The PDK used here is IHP SG13G2 with a modified .lib file: the timing, capacitance and power values were changed, while the .lef, .gds and wire RC files are unchanged. All results below are for the modified .lib, and differ from what the original PDK gives.

--- config.mk ---
export PLATFORM = ihp-sg13g2
export DESIGN_NAME = ham_15_11_enc_stream
export DESIGN_NICKNAME = d
export VERILOG_FILES = /design/src/rtl/ham_15_11_enc_stream.sv
export SDC_FILE = /design/constraint.sdc
export NUM_CORES = 1
export LEC_CHECK = 0
export ABC_CLOCK_PERIOD_IN_PS = 1800
export BUFFER_PORTS_ARGS = -buffer_cell sg13g2_buf_4
export CAP_MARGIN = 10
export CORE_ASPECT_RATIO = 1.25
export CORE_MARGIN = 20
export CORE_UTILIZATION = 45
export DETAILED_ROUTE_END_ITERATION = 10
export LIB_FILES = /design/modified/sg13g2_stdcell_typ_1p20V_25C.lib
export MAX_ROUTING_LAYER = Metal4
export PLACE_DENSITY = 0.81
export SLEW_MARGIN = 10
export SYNTH_ARGS = -nofsm -noshare
export SYNTH_HDL_FRONTEND = slang
export SYNTH_HIERARCHICAL = 1
export SYNTH_SLANG_ARGS = --single-unit
--- constraint.sdc ---
create_clock -name clk_i -period 1.8 [get_ports clk_i]
set_clock_uncertainty 0.15 [all_clocks]
set_input_delay 0.18 -clock clk_i [delete_from_list [all_inputs] [get_ports clk_i]]
set_output_delay 0.18 -clock clk_i [all_outputs]
set_load 0.005 [all_outputs]
--- src/rtl/ham_15_11_enc_stream.sv ---
// Streaming Hamming (15,11) SEC encoder.
// Words enter on a valid/ready port, are encoded (with optional single-bit
// fault injection) and queued in a 2-entry FIFO that feeds the downstream
// valid/ready port. All outputs come straight from flops.

// Combinational (15,11) encoder with a single-bit fault-injection hook.
module ham_15_11_enc_core (
    input  logic [10:0] data,
    input  logic [3:0]  inj_pos,
    output logic [14:0] cw,
    output logic        inj
);
    logic [14:0] base;
    logic [14:0] flip;

    // Place data bits at non-power-of-two positions, then fill the parity slots.
    always_comb begin
        base       = '0;
        base[2]    = data[0];
        base[6:4]  = data[3:1];
        base[14:8] = data[10:4];
        base[0]    = data[0] ^ data[1] ^ data[3] ^ data[4] ^ data[6] ^ data[8] ^ data[10];
        base[1]    = data[0] ^ data[2] ^ data[3] ^ data[5] ^ data[6] ^ data[9] ^ data[10];
        base[3]    = data[1] ^ data[2] ^ data[3] ^ data[7] ^ data[8] ^ data[9] ^ data[10];
        base[7]    = data[4] ^ data[5] ^ data[6] ^ data[7] ^ data[8] ^ data[9] ^ data[10];
    end

    // Position k (1..15) flips codeword bit k-1; position 0 leaves it intact.
    always_comb begin
        flip = '0;
        if (inj_pos != 4'd0)
            flip = 15'd1 << (inj_pos - 4'd1);
    end

    assign cw  = base ^ flip;
    assign inj = (inj_pos != 4'd0);
endmodule

module ham_15_11_enc_stream #(
    parameter int CNT_W = 16
) (
    input  logic             clk_i,
    input  logic             rst_i,
    input  logic [10:0]      data_i,
    input  logic             valid_i,
    output logic             ready_o,
    input  logic [3:0]       inj_pos_i,
    output logic [14:0]      data_o,
    output logic             valid_o,
    input  logic             ready_i,
    output logic             inj_o,
    output logic [CNT_W-1:0] word_cnt_o,
    output logic [CNT_W-1:0] inj_cnt_o
);
    typedef struct packed {
        logic        inj;
        logic [14:0] cw;
    } entry_t;

    entry_t     mem [2];
    entry_t     mem_n [2];
    entry_t     new_entry;
    entry_t     head_q;
    entry_t     head_n;
    logic       wr_ptr;
    logic       rd_ptr;
    logic       rd_ptr_n;
    logic [1:0] count;
    logic [1:0] count_n;
    logic       push;
    logic       pop;

    ham_15_11_enc_core u_enc (
        .data    (data_i),
        .inj_pos (inj_pos_i),
        .cw      (new_entry.cw),
        .inj     (new_entry.inj)
    );

    assign push = valid_i & ready_o;
    assign pop  = valid_o & ready_i;

    // Next occupancy, read pointer and head entry; the head only changes
    // when the FIFO stays non-empty, so data_o/inj_o hold while idle.
    always_comb begin
        count_n = count;
        unique case ({push, pop})
            2'b10:   count_n = count + 2'd1;
            2'b01:   count_n = count - 2'd1;
            default: count_n = count;
        endcase
        rd_ptr_n = rd_ptr ^ pop;
        mem_n    = mem;
        if (push)
            mem_n[wr_ptr] = new_entry;
        head_n = head_q;
        if (count_n != 2'd0)
            head_n = mem_n[rd_ptr_n];
    end

    // FIFO storage, pointers and registered handshake flags.
    always_ff @(posedge clk_i or posedge rst_i) begin
        if (rst_i) begin
            mem[0]  <= '0;
            mem[1]  <= '0;
            wr_ptr  <= 1'b0;
            rd_ptr  <= 1'b0;
            count   <= 2'd0;
            head_q  <= '0;
            ready_o <= 1'b1;
            valid_o <= 1'b0;
        end else begin
            if (push)
                mem[wr_ptr] <= new_entry;
            wr_ptr  <= wr_ptr ^ push;
            rd_ptr  <= rd_ptr_n;
            count   <= count_n;
            head_q  <= head_n;
            ready_o <= (count_n != 2'd2);
            valid_o <= (count_n != 2'd0);
        end
    end

    // Free-running accepted-word and injected-word counters (wrap, no saturation).
    always_ff @(posedge clk_i or posedge rst_i) begin
        if (rst_i) begin
            word_cnt_o <= '0;
            inj_cnt_o  <= '0;
        end else if (push) begin
            word_cnt_o <= word_cnt_o + CNT_W'(1);
            if (new_entry.inj)
                inj_cnt_o <= inj_cnt_o + CNT_W'(1);
        end
    end

    assign data_o = head_q.cw;
    assign inj_o  = head_q.inj;
endmodule

--- ihp-sg13g2_excerpts/config.mk ---
# From ihp-sg13g2/config.mk (excerpt)
# A value set with ?= is a default, which the design's own settings replace.
export DONT_USE_CELLS += \
sg13g2_lgcp_1 \
sg13g2_sighold \
sg13g2_slgcp_1 \
sg13g2_dfrbp_2
export MIN_ROUTING_LAYER    ?= Metal2
export MAX_ROUTING_LAYER    ?= Metal5
--- ihp-sg13g2_excerpts/tech.lef ---
# From ihp-sg13g2/lef/sg13g2_tech.lef (excerpt)
LAYER Metal1
  TYPE ROUTING ;
  DIRECTION HORIZONTAL ;
  PITCH 0.42 ;
  WIDTH 0.16 ;
END Metal1
LAYER Metal2
  TYPE ROUTING ;
  DIRECTION VERTICAL ;
  PITCH 0.48 ;
  WIDTH 0.20 ;
END Metal2
LAYER Metal3
  TYPE ROUTING ;
  DIRECTION HORIZONTAL ;
  PITCH 0.42 ;
  WIDTH 0.20 ;
END Metal3
LAYER Metal4
  TYPE ROUTING ;
  DIRECTION VERTICAL ;
  PITCH 0.48 ;
  WIDTH 0.20 ;
END Metal4
LAYER Metal5
  TYPE ROUTING ;
  DIRECTION HORIZONTAL ;
  PITCH 0.42 ;
  WIDTH 0.20 ;
END Metal5
# From ihp-sg13g2/lef/sg13g2_stdcell.lef (excerpt)
SITE CoreSite
  CLASS CORE ;
  SIZE 0.48 BY 3.78 ;
END CoreSite
--- ihp-sg13g2_excerpts/setRC.tcl ---
# From ihp-sg13g2/setRC.tcl (excerpt)
# kohm/um and pF/um, for estimates until the routed wires are extracted.
set_layer_rc -layer Metal2 -resistance 2.53519E-03 -capacitance 1.69121E-04
set_layer_rc -layer Metal3 -resistance 1.54329E-03 -capacitance 1.82832E-04
set_layer_rc -layer Metal4 -resistance 6.31424E-04 -capacitance 1.66454E-04
set_layer_rc -layer Metal5 -resistance 6.84051E-04 -capacitance 8.57431E-05
set_wire_rc -signal -resistance 2.07259E-03 -capacitance 1.73072E-04
set_wire_rc -clock -resistance 2.48603E-03 -capacitance 1.44812E-04
--- ihp-sg13g2_excerpts/modified/cells.lib ---
/* Modified .lib (not the original IHP SG13G2 values) */
/* Excerpt of the modified library that the flow read. It holds, for a selection of cell families,
   the type with the most instances after synthesis of the first run. It also covers part of the
   worst setup path after layout of the first run. Delay tables are given for some arcs of that
   path, cut to the rows and columns near its slews and loads. Of an arc's conditions, only those
   that set its delay on the path are kept. The other tables are samples, cut to their first index
   points. Other cells, attributes and tables are omitted. */
/* /design/modified/sg13g2_stdcell_typ_1p20V_25C.lib (modified) */
library (sg13g2_stdcell_typ_1p20V_25C) {
  delay_model : table_lookup;
  capacitive_load_unit (1,pf);
  leakage_power_unit : "1pW";
  time_unit : "1ns";
  voltage_unit : "1V";
  input_threshold_pct_fall : 50;
  input_threshold_pct_rise : 50;
  nom_voltage : 1.2;
  output_threshold_pct_fall : 50;
  output_threshold_pct_rise : 50;
  slew_lower_threshold_pct_fall : 20;
  slew_lower_threshold_pct_rise : 20;
  slew_upper_threshold_pct_fall : 80;
  slew_upper_threshold_pct_rise : 80;
  power_lut_template (POWER_7x7ds1) {
    variable_1 : input_transition_time;
    variable_2 : total_output_net_capacitance;
  }
  lu_table_template (TIMING_DELAY_7x7ds1) {
    variable_1 : input_net_transition;
    variable_2 : total_output_net_capacitance;
  }
  power_lut_template (passive_POWER_7x1ds1) {
    variable_1 : input_transition_time;
  }
  cell (sg13g2_a22oi_1) {
    area : 10.8486;
    cell_leakage_power : 80.5417;
    pin (Y) {
      direction : "output";
      function : "!((A1*A2)+(B1*B2))";
      max_capacitance : 0.3;
      timing () {
        related_pin : "A1";
        timing_sense : negative_unate;
        timing_type : combinational;
        cell_rise (TIMING_DELAY_7x7ds1) {
          index_1 ("0.0186, 0.0966");
          index_2 ("0.001, 0.0234, 0.039");
          values ( \
            "0.0340674, 0.116897, 0.173717", \
            "0.0516776, 0.137879, 0.194935" \
          );
        }
      }
    }
    pin (A1) {
      direction : "input";
      capacitance : 0.00363122;
      rise_capacitance : 0.00360427;
      fall_capacitance : 0.00365818;
    }
    pin (A2) {
      direction : "input";
      capacitance : 0.00362196;
      rise_capacitance : 0.00368206;
      fall_capacitance : 0.00356187;
    }
    pin (B1) {
      direction : "input";
      capacitance : 0.00355431;
      rise_capacitance : 0.00371481;
      fall_capacitance : 0.00339382;
    }
    pin (B2) {
      direction : "input";
      capacitance : 0.00352801;
      rise_capacitance : 0.00360218;
      fall_capacitance : 0.00345384;
    }
  }
  cell (sg13g2_and2_1) {
    area : 9.072;
    cell_leakage_power : 75.6855;
    pin (X) {
      direction : "output";
      function : "(A*B)";
      max_capacitance : 0.3;
      timing () {
        related_pin : "A";
        timing_sense : positive_unate;
        timing_type : combinational;
        cell_rise (TIMING_DELAY_7x7ds1) {
          index_1 ("0.0186, 0.0966");
          index_2 ("0.001, 0.0234");
          values ( \
            "0.0583418, 0.118872", \
            "0.0866687, 0.148056" \
          );
        }
      }
    }
    pin (A) {
      direction : "input";
      capacitance : 0.00266969;
      rise_capacitance : 0.00267159;
      fall_capacitance : 0.00266778;
    }
    pin (B) {
      direction : "input";
      capacitance : 0.00266293;
      rise_capacitance : 0.00271897;
      fall_capacitance : 0.00260688;
    }
  }
  cell (sg13g2_buf_2) {
    area : 9.072;
    cell_leakage_power : 157.944;
    pin (X) {
      direction : "output";
      function : "A";
      max_capacitance : 0.6;
    }
    pin (A) {
      direction : "input";
      capacitance : 0.00340504;
      rise_capacitance : 0.0034619;
      fall_capacitance : 0.00334818;
    }
  }
  cell (sg13g2_buf_4) {
    area : 14.5152;
    pin (X) {
      direction : "output";
      function : "A";
      max_capacitance : 1.2;
      timing () {
        related_pin : "A";
        timing_sense : positive_unate;
        timing_type : combinational;
        cell_rise (TIMING_DELAY_7x7ds1) {
          index_1 ("0.0186, 0.0966");
          index_2 ("0.001, 0.0936, 0.156");
          values ( \
            "0.0630678, 0.13036, 0.16954", \
            "0.10018, 0.168525, 0.207501" \
          );
        }
      }
    }
    pin (A) {
      direction : "input";
      capacitance : 0.00481279;
      rise_capacitance : 0.00501696;
      fall_capacitance : 0.00460864;
    }
  }
  cell (sg13g2_dfrbpq_1) {
    area : 48.9888;
    cell_leakage_power : 224.627;
    pin (Q) {
      direction : "output";
      function : "IQ";
      max_capacitance : 0.3;
      timing () {
        related_pin : "CLK";
        timing_sense : non_unate;
        timing_type : rising_edge;
        cell_rise (TIMING_DELAY_7x7ds1) {
          index_1 ("0.0186, 0.0966");
          index_2 ("0.001, 0.0234");
          values ( \
            "0.139118, 0.197185", \
            "0.172556, 0.231135" \
          );
        }
      }
    }
    pin (CLK) {
      direction : "input";
      capacitance : 0.00265889;
      rise_capacitance : 0.00285058;
      fall_capacitance : 0.00243526;
      internal_power () {
        rise_power (passive_POWER_7x1ds1) {
          index_1 ("0.0186, 0.0966");
          values ( \
            "0.0138085, 0.0133256" \
          );
        }
      }
    }
    pin (D) {
      direction : "input";
      capacitance : 0.00136284;
      rise_capacitance : 0.00135315;
      fall_capacitance : 0.00137253;
    }
    pin (RESET_B) {
      direction : "input";
      capacitance : 0.00488319;
      rise_capacitance : 0.00489273;
      fall_capacitance : 0.00487524;
    }
    ff (IQ,IQN) {
      clear : "RESET_B'";
      clocked_on : "CLK";
      next_state : "D";
    }
  }
  cell (sg13g2_dlygate4sd3_1) {
    area : 16.3296;
    pin (X) {
      direction : "output";
      function : "A";
      max_capacitance : 0.3;
      timing () {
        related_pin : "A";
        timing_sense : positive_unate;
        timing_type : combinational;
        cell_rise (TIMING_DELAY_7x7ds1) {
          index_1 ("0.0186, 0.0966, 0.174");
          index_2 ("0.001, 0.0234");
          values ( \
            "0.307095, 0.37643", \
            "0.343245, 0.412614", \
            "0.36995, 0.439244" \
          );
        }
      }
    }
    pin (A) {
      direction : "input";
      capacitance : 0.00195228;
      rise_capacitance : 0.00192811;
      fall_capacitance : 0.00197646;
    }
  }
  cell (sg13g2_inv_1) {
    area : 5.4432;
    cell_leakage_power : 27.0914;
    pin (Y) {
      direction : "output";
      function : "!(A)";
      max_capacitance : 0.3;
      timing () {
        related_pin : "A";
        timing_sense : negative_unate;
        timing_type : combinational;
        cell_rise (TIMING_DELAY_7x7ds1) {
          index_1 ("0.0186, 0.0966");
          index_2 ("0.001, 0.0234");
          values ( \
            "0.0168631, 0.0696155", \
            "0.0326634, 0.104451" \
          );
        }
      }
    }
    pin (A) {
      direction : "input";
      capacitance : 0.0031542;
      rise_capacitance : 0.00321112;
      fall_capacitance : 0.00309728;
    }
  }
  cell (sg13g2_mux2_1) {
    area : 18.144;
    cell_leakage_power : 120.706;
    pin (X) {
      direction : "output";
      function : "(!S*A0)+(S*A1)";
      max_capacitance : 0.3;
      timing () {
        related_pin : "A0";
        timing_sense : positive_unate;
        timing_type : combinational;
        cell_fall (TIMING_DELAY_7x7ds1) {
          index_1 ("0.0186, 0.0966");
          index_2 ("0.001, 0.0234");
          values ( \
            "0.0495646, 0.0875242", \
            "0.0656793, 0.104195" \
          );
        }
      }
      timing () {
        related_pin : "A1";
        timing_sense : positive_unate;
        timing_type : combinational;
        cell_fall (TIMING_DELAY_7x7ds1) {
          index_1 ("0.0186, 0.0966, 0.174");
          index_2 ("0.001, 0.0234, 0.039");
          values ( \
            "0.0494667, 0.0876017, 0.106735", \
            "0.0656243, 0.104263, 0.123496", \
            "0.0778765, 0.117599, 0.136972" \
          );
        }
      }
      internal_power () {
        related_pin : "S";
        rise_power (POWER_7x7ds1) {
          index_1 ("0.0186, 0.0966, 0.174");
          index_2 ("0.001, 0.0234, 0.039");
          values ( \
            "0.0118906, 0.0123892, 0.0124252", \
            "0.0117709, 0.0122442, 0.0123207", \
            "0.01173, 0.0121106, 0.0121913" \
          );
        }
      }
    }
    pin (A0) {
      direction : "input";
      capacitance : 0.00250249;
      rise_capacitance : 0.00254071;
      fall_capacitance : 0.00246427;
    }
    pin (A1) {
      direction : "input";
      capacitance : 0.00259615;
      rise_capacitance : 0.00263421;
      fall_capacitance : 0.00255809;
    }
    pin (S) {
      direction : "input";
      capacitance : 0.00454528;
      rise_capacitance : 0.00458693;
      fall_capacitance : 0.00450363;
    }
  }
  cell (sg13g2_nand2_1) {
    area : 7.2576;
    cell_leakage_power : 43.8726;
    pin (Y) {
      direction : "output";
      function : "!(A*B)";
      max_capacitance : 0.3;
    }
    pin (A) {
      direction : "input";
      capacitance : 0.00294365;
      rise_capacitance : 0.00298619;
      fall_capacitance : 0.0029011;
    }
    pin (B) {
      direction : "input";
      capacitance : 0.00303768;
      rise_capacitance : 0.00315795;
      fall_capacitance : 0.0029174;
    }
  }
  cell (sg13g2_nand3_1) {
    area : 9.072;
    pin (Y) {
      direction : "output";
      function : "!(A*B*C)";
      max_capacitance : 0.3;
      timing () {
        related_pin : "C";
        timing_sense : negative_unate;
        timing_type : combinational;
        cell_fall (TIMING_DELAY_7x7ds1) {
          index_1 ("0.0966, 0.174");
          index_2 ("0.001, 0.0234");
          values ( \
            "0.0522225, 0.140971", \
            "0.0629301, 0.157615" \
          );
        }
      }
    }
    pin (A) {
      direction : "input";
      capacitance : 0.00293737;
      rise_capacitance : 0.00297405;
      fall_capacitance : 0.00290068;
    }
    pin (B) {
      direction : "input";
      capacitance : 0.00306968;
      rise_capacitance : 0.00317721;
      fall_capacitance : 0.00296215;
    }
    pin (C) {
      direction : "input";
      capacitance : 0.00303875;
      rise_capacitance : 0.00316226;
      fall_capacitance : 0.00291525;
    }
  }
  cell (sg13g2_nor2b_1) {
    area : 9.072;
    cell_leakage_power : 71.6419;
    pin (Y) {
      direction : "output";
      function : "!(A+!B_N)";
      max_capacitance : 0.3;
      timing () {
        related_pin : "B_N";
        timing_sense : positive_unate;
        timing_type : combinational;
        cell_rise (TIMING_DELAY_7x7ds1) {
          index_1 ("0.0186, 0.0966");
          index_2 ("0.001, 0.0234");
          values ( \
            "0.0546369, 0.154431", \
            "0.080126, 0.180109" \
          );
        }
      }
    }
    pin (A) {
      direction : "input";
      capacitance : 0.00368358;
      rise_capacitance : 0.0037767;
      fall_capacitance : 0.00359047;
    }
    pin (B_N) {
      direction : "input";
      capacitance : 0.00285507;
      rise_capacitance : 0.00289312;
      fall_capacitance : 0.00281703;
    }
  }
  cell (sg13g2_o21ai_1) {
    area : 9.072;
    cell_leakage_power : 98.7792;
    pin (Y) {
      direction : "output";
      function : "!((A1+A2)*B1)";
      max_capacitance : 0.3;
      timing () {
        related_pin : "A1";
        timing_sense : negative_unate;
        timing_type : combinational;
        cell_rise (TIMING_DELAY_7x7ds1) {
          index_1 ("0.0186, 0.0966");
          index_2 ("0.001, 0.0234");
          values ( \
            "0.046789, 0.156539", \
            "0.0667438, 0.179222" \
          );
        }
      }
    }
    pin (A1) {
      direction : "input";
      capacitance : 0.00320297;
      rise_capacitance : 0.00329097;
      fall_capacitance : 0.00311497;
    }
    pin (A2) {
      direction : "input";
      capacitance : 0.00317357;
      rise_capacitance : 0.00335116;
      fall_capacitance : 0.00299598;
    }
    pin (B1) {
      direction : "input";
      capacitance : 0.00304915;
      rise_capacitance : 0.00313464;
      fall_capacitance : 0.00296366;
    }
  }
  cell (sg13g2_or2_1) {
    area : 9.072;
    cell_leakage_power : 83.8734;
    pin (X) {
      direction : "output";
      function : "(A+B)";
      max_capacitance : 0.3;
      timing () {
        related_pin : "A";
        timing_sense : positive_unate;
        timing_type : combinational;
        cell_rise (TIMING_DELAY_7x7ds1) {
          index_1 ("0.0186, 0.0966");
          index_2 ("0.001, 0.0234, 0.039");
          values ( \
            "0.0462207, 0.10032, 0.135935", \
            "0.0766949, 0.131223, 0.166881" \
          );
        }
      }
    }
    pin (A) {
      direction : "input";
      capacitance : 0.00308594;
      rise_capacitance : 0.00307413;
      fall_capacitance : 0.00309774;
    }
    pin (B) {
      direction : "input";
      capacitance : 0.0028714;
      rise_capacitance : 0.0029362;
      fall_capacitance : 0.00280659;
    }
  }
  cell (sg13g2_xnor2_1) {
    area : 14.5152;
    cell_leakage_power : 91.5405;
    pin (Y) {
      direction : "output";
      function : "!(A^B)";
      max_capacitance : 0.3;
      timing () {
        related_pin : "B";
        timing_sense : positive_unate;
        timing_type : combinational;
        when : "A";
        cell_fall (TIMING_DELAY_7x7ds1) {
          index_1 ("0.0186, 0.0966, 0.174");
          index_2 ("0.001, 0.0234, 0.039");
          values ( \
            "0.0539549, 0.122393, 0.170109", \
            "0.0779685, 0.148216, 0.196097", \
            "0.093561, 0.164676, 0.212541" \
          );
        }
      }
      internal_power () {
        related_pin : "B";
        rise_power (POWER_7x7ds1) {
          index_1 ("0.0186, 0.0966, 0.174");
          index_2 ("0.001, 0.0234");
          values ( \
            "0.00827285, 0.00823846", \
            "0.00792217, 0.00808612", \
            "0.00792797, 0.00810062" \
          );
        }
      }
    }
    pin (A) {
      direction : "input";
      capacitance : 0.00556557;
      rise_capacitance : 0.00559843;
      fall_capacitance : 0.00553271;
    }
    pin (B) {
      direction : "input";
      capacitance : 0.00503743;
      rise_capacitance : 0.00505851;
      fall_capacitance : 0.00501634;
    }
  }
}
The following results are with the modified .lib, not the original.
# Use of the excerpt's cells after synthesis of the first run
# synth_cell_usage
cell	count	total_area_um2
dfrbpq_1	86	4213.0
mux2_1	65	1179.4
xnor2_1	59	856.4
nand2_1	21	152.4
nand3_1	15	136.1
inv_1	7	38.1
nor2b_1	6	54.4
and2_1	5	45.4
buf_2	4	36.3
a22oi_1	1	10.8
o21ai_1	1	9.1
or2_1	1	9.1
types not in the excerpt (13)	40	491.7
total	311	7232.2

# Cell delays on the worst setup path of the routed design of the first run
# With extracted wires. A load is pins plus wire; the timer also models wire resistance, so a delay can differ from the table's value at that load.
# layout_path_start
path_kind	in2reg
input_arrival_ns	0.1800
# layout_path_arcs
cell	arc	edge_in_out	input_wire_delay_ns	input_slew_ns	fanout	load_cap_pF	arc_delay_ns	out_arrival_ns
dlygate4sd3_1	A -> X	rise -> rise	0.0000	0.0001	1	0.0072	0.3177	0.4978
buf_4	A -> X	rise -> rise	0.0001	0.0439	7	0.0302	0.0962	0.5941
nor2b_1	B_N -> Y	rise -> rise	0.0003	0.0409	4	0.0185	0.1398	0.7341
nand3_1	C -> Y	rise -> fall	0.0002	0.1267	1	0.0141	0.1094	0.8437
xnor2_1	B -> Y	fall -> fall	0.0003	0.0882	1	0.0032	0.0822	0.9262
dlygate4sd3_1	A -> X	fall -> fall	0.0000	0.0305	2	0.0069	0.3438	1.2700
mux2_1	A1 -> X	fall -> fall	0.0000	0.0425	2	0.0067	0.0641	1.3341
mux2_1	A0 -> X	fall -> fall	0.0000	0.0226	1	0.0063	0.0593	1.3935
mux2_1	A1 -> X	fall -> fall	0.0001	0.0219	1	0.0033	0.0541	1.4477
# layout_capture
arrival_ns	1.4477
required_ns	1.8794
path_slack_ns	0.4317

The following results are with the modified .lib, not the original.
==> run summary, run 1 <==
# clock sinks: 86
Via density per instance: 5.92
Initial antenna violation count: 0
TritonCTS clock tree: built
Worst endpoint required time: 1880 ps
Cell-internal power: 6.58 mW
GRT Overall Usage: 8.65%
Unrepaired setup endpoints after global routing: no
Sequential element share of the synthesized area: 58.3%
Nets: 459
# IOs: 69
DR vias: 2653
Row cnt: 36
DRT Pass-1 Iters: 7
Critical Path Source Type: input port
Antenna diode count: 0
PwrDens: 879 nW/µm²
RR Endpoint: data_o[10]
Final setup fails: 0
P_sw: 1.49 mW
Critical path type: input port to register
Core ar.: 15300 µm²
I/O Buffers: 68
H-tree depth: 4
Vias in the first global route: 2866
Number of setup buffers added after CTS: 0
Syn avg cell area: 23.3 µm²
FMAX: 731 MHz
Routability congestion estimate: 0.656
Tightest Hold Check Type: input port to register
R2r setup slk: 600 ps
Worst-path clk slew: 30 ps
Failing checks: fanout limit
Max rail drop VDD: 0.00655 V
Grt ovf: 0
Hold Worst Slack: 25.1 ps
Fraction of layout cells with a size suffix above 1: 19.9%
First-pass GRT wire length: 19.6 mm
Sw frac: 18.5%
Worst-Skew Late Latency: 330 ps
Setup crit start: inj_pos_i[1]
Worst Setup End Kind: register
Power share of the combinational group: 26.5%
Die area: 27900 µm²
Initial DRC count: 88
Number of remaining DRC errors: 0
Tot Pwr: 8.08 mW
Dominant synthesized flop cell: dfrbpq_1
Die width: 153 µm
Synth Register Bits: 86
Starting Density: 47.1%
Largest net degree at the start of global routing: 17
Reg2reg start: ready_o
Max-fanout violation count: 1
Crit Path Max Fanout: 7
Setup crit end: data_o[6]
Post-Route WL: 12.6 mm
Setup TNS: 0 ps
Post-DP HPWL: 9.55 mm
Wire per inst: 28.1 µm
CTS Buffer Depth: 2
Flop pwr share: 59.8%
Clock power frac: 13.7%
Post-Synthesis Cells: 311
Root Driver: buf_4
CTS Buf Count: 17
Tcrit/Tclk final: 76.0%
Final Hold Viols: 0
Pins over their slew limit: 0
Max Cap Violations: 0
Slew margin rel.: 90.7%
Tightest Pin Transition: 233 ps
Layout area overhead: 27.1%
Outcome: finished, violations left
Arr. time, crit path: 1450 ps
Die Ht: 182 µm
Library cells used by synthesis: 25
# Taps: 0
Synth Cell Area: 7230 µm²
Reg2Reg Depth: 7
Ys Warns: 4
Syn Nets: 330
Leakage: 317 nW
Final ANT Viol Nets: 0
Min Tclk post-route: 1370 ps
Yosys cell counts, types with 4 or more instances:
master     n  area share (%)
dfrbpq_1  86              58
xnor2_1   59              12
and2_1     5            0.63
nor2b_1    6            0.75
nand2_1   21             2.1
nor2_1     6            0.60
nand4_1    7             1.1
nand3_1   15             1.9
buf_2      4            0.50
and4_1     4            0.80
xor2_1    12             2.4
inv_1      7            0.53
mux2_1    65              16
sequential cells by signal, summed over array words and instances (netlist names):
| name | count |
|---|---|
| rd_ptr | 1 |
| inj_o | 1 |
| count | 2 |
| valid_o | 1 |
| mem | 32 |
| wr_ptr | 1 |
| word_cnt_o | 16 |
| data_o | 15 |
| inj_cnt_o | 16 |
| ready_o | 1 |
cells in the final DEF, fill, tap and decap left out, types with 12 or more instances in the layout:
master and instances:
buf_1 33, buf_4 69, buf_8 16, dfrbpq_1 86
dlygate4sd3_1 25, mux2_1 65, nand2_1 21, nand3_1 15
xnor2_1 59, xor2_1 12
kinds of logic (layout without fill, tap and decap cells):
| family | count (synthesis) | count (layout) | share of synthesized area, % |
|---|---|---|---|
| buf+inv | 13 | 150 | 1.46 |
| simple gates | 74 | 74 | 9.46 |
| mux | 65 | 65 | 16.3 |
| xor+xnor | 71 | 71 | 14.2 |
| flops | 86 | 86 | 58.3 |
| compound gates | 2 | 2 | 0.275 |
per-layer routing:
metal	routed length [µm]	GRT usage [%]
Metal2	6900	16.3
Metal3	5310	9.23
Metal4	356	0.211
Metal5	0	-
worst min path at each step:
stage,end,startpoint,slack (ps),cells past startpoint
after floorplan,mem[16],mem[16],70,1
after global placement,mem[22],mem[22],80,1
after detailed placement,mem[6],mem[6],80,1
after CTS,mem[18],inj_pos_i[3],20,5
after global routing,mem[21],inj_pos_i[3],20,5
final,mem[18],inj_pos_i[3],30,5
through the flow:
step	util [%]	setup slack, ps	std cells	cell area, µm²
finish	59.9	432	448	9190
global route	59.9	402	448	9190
CTS	59.9	446	448	9190
detailed placement	54.2	514	396	8320
global placement	54.2	536	396	8320
floorplan	-	128	311	7230
power groups by stage:
stage / clock network [mW] / logic, mW / registers (mW)
2_1_floorplan: 0 / 1.50 / 4.78
5_1_grt: 1.19 / 2.31 / 4.90
3_3_place_gp: 0 / 2.08 / 4.85
4_1_cts: 1.13 / 2.17 / 4.85
6_report: 1.11 / 2.14 / 4.83
3_5_place_dp: 0 / 2.14 / 4.87
cell type report:
cell class	instances	area [µm²]
timing repair buffer	116	1560
inverter	7	38.1
multi-input combinational	212	2910
sequential	86	4210
clock buffer	27	464
fill	729	6160
critical path, cell delays in order:
cell,delay (ps)
dlygate4sd3_1,320
buf_4,100
nor2b_1,140
nand3_1,110
xnor2_1,80
dlygate4sd3_1,340
mux2_1,60
mux2_1,60
mux2_1,50
what timing repair did:
item,CTS,global route
hold buffers,25,0
endpoints found under the setup margin,0,0
hold endpoints to repair,46,0
gates resized for setup,0,0
Power figures use the tool's default switching activity.
==> run 2, diff against run 1 <==
Settings changed: ABC_CLOCK_PERIOD_IN_PS 1800 to 1400, PLACE_DENSITY 0.81 to 0.78.
Clock period 1.8 ns to 1.4 ns, I/O delays scaled along.
The following results are with the modified .lib, not the original.
==> run summary, run 2 (same netlist as run 1, synthesis figures left out) <==
Tcrit/Tclk final: 94.6%
Post-DP HPWL: 9.39 mm
Nets: 466
Metal2 usage: 15.6%
Multi-input gate area: 2910 µm²
Max rail drop VDD: 0.0156 V
Initial DRC count: 110
PwrDens: 1120 nW/µm²
DR vias: 2642
GRT Overall Usage: 8.71%
Worst Setup End Kind: register
Slew margin rel.: 91.6%
Outcome: finished, violations left
Final ANT Viol Nets: 0
Util after Layout: 60.5%
Tightest Pin Transition: 210 ps
Root Driver: buf_4
Final worst slack: 75.1 ps
Unrepaired setup endpoints after global routing: no
GRT Metal4 Usage: 0%
Crit Path Max Fanout: 7
Placed Instances: 399
Min Tclk post-route: 1320 ps
Die Ht: 182 µm
Dpl ws: 156 ps
First-pass GRT wire length: 19.7 mm
Metal3 Usage GRT: 10.1%
Number of setup buffers added after CTS: 0
Critical path type: input port to register
Via density per instance: 5.81
TritonCTS clock tree: built
Final setup fails: 0
H-tree depth: 4
Non-filler instance count after layout: 455
Hold_sp: mem[29]
Reg2Reg Depth: 6
Grt ovf: 0
Tightest Hold Check Type: register to register
DRT Pass-1 Iters: 6
Biggest regs: mem x32, inj_cnt_o x16, word_cnt_o x16
Pins over their slew limit: 0
Fraction of layout cells with a size suffix above 1: 20.0%
CTS Hold Bufs: 29
Critical Path Source Type: input port
Largest reg by FF count: mem
Worst-path clk slew: 30 ps
Reg area: 4210 µm²
Die width: 153 µm
# IOs: 69
Worst endpoint required time: 1490 ps
Failing checks: fanout limit
FMAX: 755 MHz
WHS Path Cells: 1
Leakage: 317 nW
Most Crowded Layer GR: Metal2
Reg2reg start: ready_o
Commonest cells after routing, fill and taps aside: dfrbpq_1, buf_4, mux2_1, xnor2_1, buf_1
Routability congestion estimate: 0.650
RR Endpoint: data_o[11]
CTS Buffer Depth: 2
# clock sinks: 86
Max FFs per register: 32
Antenna diode count: 0
# Taps: 0
Layout area overhead: 28.3%
Final Hold Viols: 0
Row cnt: 36
R2r setup slk: 250 ps
CTS Buf Count: 17
Fillers: 713
Max Cap Violations: 0
Number of remaining DRC errors: 0
I/O Buffers: 68
Hold Path Sink: mem[29]
Vias in the first global route: 2966
Max-fanout violation count: 1
Starting Density: 47.1%
Setup TNS: 0 ps
Largest net degree at the start of global routing: 17
Post-Route WL: 12.3 mm
Initial antenna violation count: 0
Most common cell after layout, fill and taps aside: dfrbpq_1
Wire per inst: 27.1 µm
Die area: 27900 µm²
Worst-Skew Late Latency: 330 ps
Arr. time, crit path: 1410 ps
Resize count post-CTS: 0
Core ar.: 15300 µm²
[run 2: worst max path at each step]
stage                      start        endpoint  slack (ps)  depth (start not counted)
floorplan                ready_o  word_cnt_o[15]         330                          6
global placement    inj_pos_i[2]    inj_cnt_o[9]         200                          8
detailed placement  inj_pos_i[2]    inj_cnt_o[9]         160                          8
CTS                 inj_pos_i[0]      data_o[10]         110                          9
global route        inj_pos_i[2]      data_o[13]          50                          9
finish              inj_pos_i[2]      data_o[13]          80                          9
[run 2: stage by stage]
step                      cell area (µm²)  power [mW]  hold WS, ps
after floorplan                      7230        8.06         69.8
after global placement               8340        8.91         75.2
after detailed placement             8340        8.99         76.6
after CTS                            9280        10.5         86.8
after global routing                 9280        10.9         90.6
final                                9280        10.4         85.3
[run 2: power breakdown]
group | total [mW] | internal (mW) | switching [mW]
registers | 6.20 | 5.84 | 0.356
clock network | 1.45 | 0.775 | 0.678
logic | 2.75 | 1.86 | 0.895
[run 2: area by class of cell]
class | count | area share, %
Clock buffer | 27 | 5.00
Inverter | 7 | 0.430
Multi-Input combinational cell | 212 | 31.4
Sequential cell | 86 | 45.4
Timing Repair Buffer | 123 | 17.8
[run 2: worst max-delay path: stages]
cell and delay, ps:
dlygate4sd3_1 330, buf_4 110, nor2b_1 150, nand3_1 80
xnor2_1 80, dlygate4sd3_1 350, mux2_1 70, mux2_1 50
mux2_1 50
[run 2: metal layers]
layer / vias up / wire length, µm
Metal5: - / 0
Metal3: 25 / 5630
Metal1: 1405 / -
Metal4: 0 / 112
Metal2: 1212 / 6580
==> run 3, diff against run 2 <==
Settings changed: REMOVE_ABC_BUFFERS set to 1.
The following results are with the modified .lib, not the original.
==> run summary, run 3 (same netlist as run 1, synthesis figures left out) <==
CTS Buffer Depth: 2
DRT Pass-1 Iters: 4
Number of remaining DRC errors: 0
Initial DRC count: 112
Fin area: 9250 µm²
DR vias: 2647
Crit Path Max Fanout: 7
Number of setup buffers added after CTS: 0
GRT Overall Usage: 8.94%
Grt ovf: 0
Worst-path clk slew: 30 ps
Unrepaired setup endpoints after global routing: no
Critical Path Source Type: input port
Slew margin rel.: 91.2%
Reg area: 4210 µm²
FMAX: 777 MHz
Post-DP HPWL: 9.50 mm
Die Ht: 182 µm
Util after Layout: 60.2%
Die area: 27900 µm²
Die width: 153 µm
Max Cap Violations: 0
Row cnt: 36
Final setup fails: 0
# Taps: 0
Tightest Pin Transition: 220 ps
Final ANT Viol Nets: 0
Initial antenna violation count: 0
PwrDens: 1120 nW/µm²
Antenna diode count: 0
I/O Buffers: 68
Fraction of layout cells with a size suffix above 1: 20.0%
# IOs: 69
Vias in the first global route: 2917
Max FFs per register: 32
Hold Worst Slack: 24.4 ps
Dpl ws: 211 ps
Setup TNS: 0 ps
Multi-input gate area: 2910 µm²
Worst-Skew Late Latency: 330 ps
Post-Route WL: 12.8 mm
Most common cell after layout, fill and taps aside: dfrbpq_1
Failing checks: fanout limit
H-tree depth: 4
Root Driver: buf_4
Non-filler instance count after layout: 454
Final Hold Viols: 0
First-pass GRT wire length: 20.2 mm
Routability congestion estimate: 0.658
Starting Density: 47.1%
Tightest Hold Check Type: input port to register
Max-fanout violation count: 1
Wire per inst: 28.1 µm
Arr. time, crit path: 1370 ps
Leakage: 315 nW
Placed Instances: 401
Tot Pwr: 10.4 mW
Commonest cells after routing, fill and taps aside: dfrbpq_1, buf_4, mux2_1, xnor2_1, buf_1
Largest net degree at the start of global routing: 17
Fillers: 739
Max rail drop VDD: 0.00772 V
Final worst slack: 113 ps
Core ar.: 15300 µm²
Via density per instance: 5.83
Min Tclk post-route: 1290 ps
Worst Setup End Kind: register
Critical path type: input port to register
Nets: 465
Post-DP Area: 8360 µm²
Largest reg by FF count: mem
Tcrit/Tclk final: 91.9%
Biggest regs: mem x32, inj_cnt_o x16, word_cnt_o x16
Layout area overhead: 27.9%
Outcome: finished, violations left
# clock sinks: 86
TritonCTS clock tree: built
CTS Buf Count: 17
Worst endpoint required time: 1480 ps
Pins over their slew limit: 0
-- run 3: cell count changes in the layout (fill, tap and decap cells not counted), sizes merged --
cell,before,now
buf,121,123
dlygate4sd3,29,26
-- run 3: metal layers --
metal	up-vias	routed length, µm	global-route usage [%]
Metal1	1403	-	-
Metal2	1203	7190	17.0
Metal3	41	5360	9.41
Metal4	0	218	0.276
Metal5	-	0	-
-- run 3: what timing repair did --
action                                 4_1_cts  5_1_grt
hold buffers                                26        0
endpoints found under the hold margin       60        0
gates resized for setup                      0        0
-- run 3: path summary, 6_finish.rpt --
check | depth (start not counted) | from | to | slack (ps)
max in group asynchronous | 4 | rst_i | inj_cnt_o[1] | 790
min reg2reg | 1 | mem[19] | mem[19] | 80
min in group asynchronous | 3 | rst_i | rd_ptr | 30
min | 5 | inj_pos_i[1] | mem[7] | 20
max | 9 | inj_pos_i[0] | data_o[10] | 110
max reg2reg | 6 | valid_o | data_o[5] | 300
-- run 3: layout make-up --
class / instances / share of cell area [%]
flip-flops and latches: 86 / 45.6
multi-input cells: 212 / 31.5
repair buffers: 122 / 17.5
clock buffers: 27 / 5.02
inverters: 7 / 0.412
-- run 3: worst max-delay path, stage by stage --
cell           delay (ps)
dlygate4sd3_1         310
buf_4                  90
nor2b_1               130
nand3_1                80
xnor2_1                70
dlygate4sd3_1         350
mux2_1                 70
mux2_1                 60
mux2_1                 50
-- run 3: power by group --
| group | switching, mW | internal, mW |
|---|---|---|
| Clock | 0.664 | 0.774 |
| Sequential | 0.376 | 5.84 |
| Combinational | 0.893 | 1.85 |
| Total | 1.93 | 8.47 |
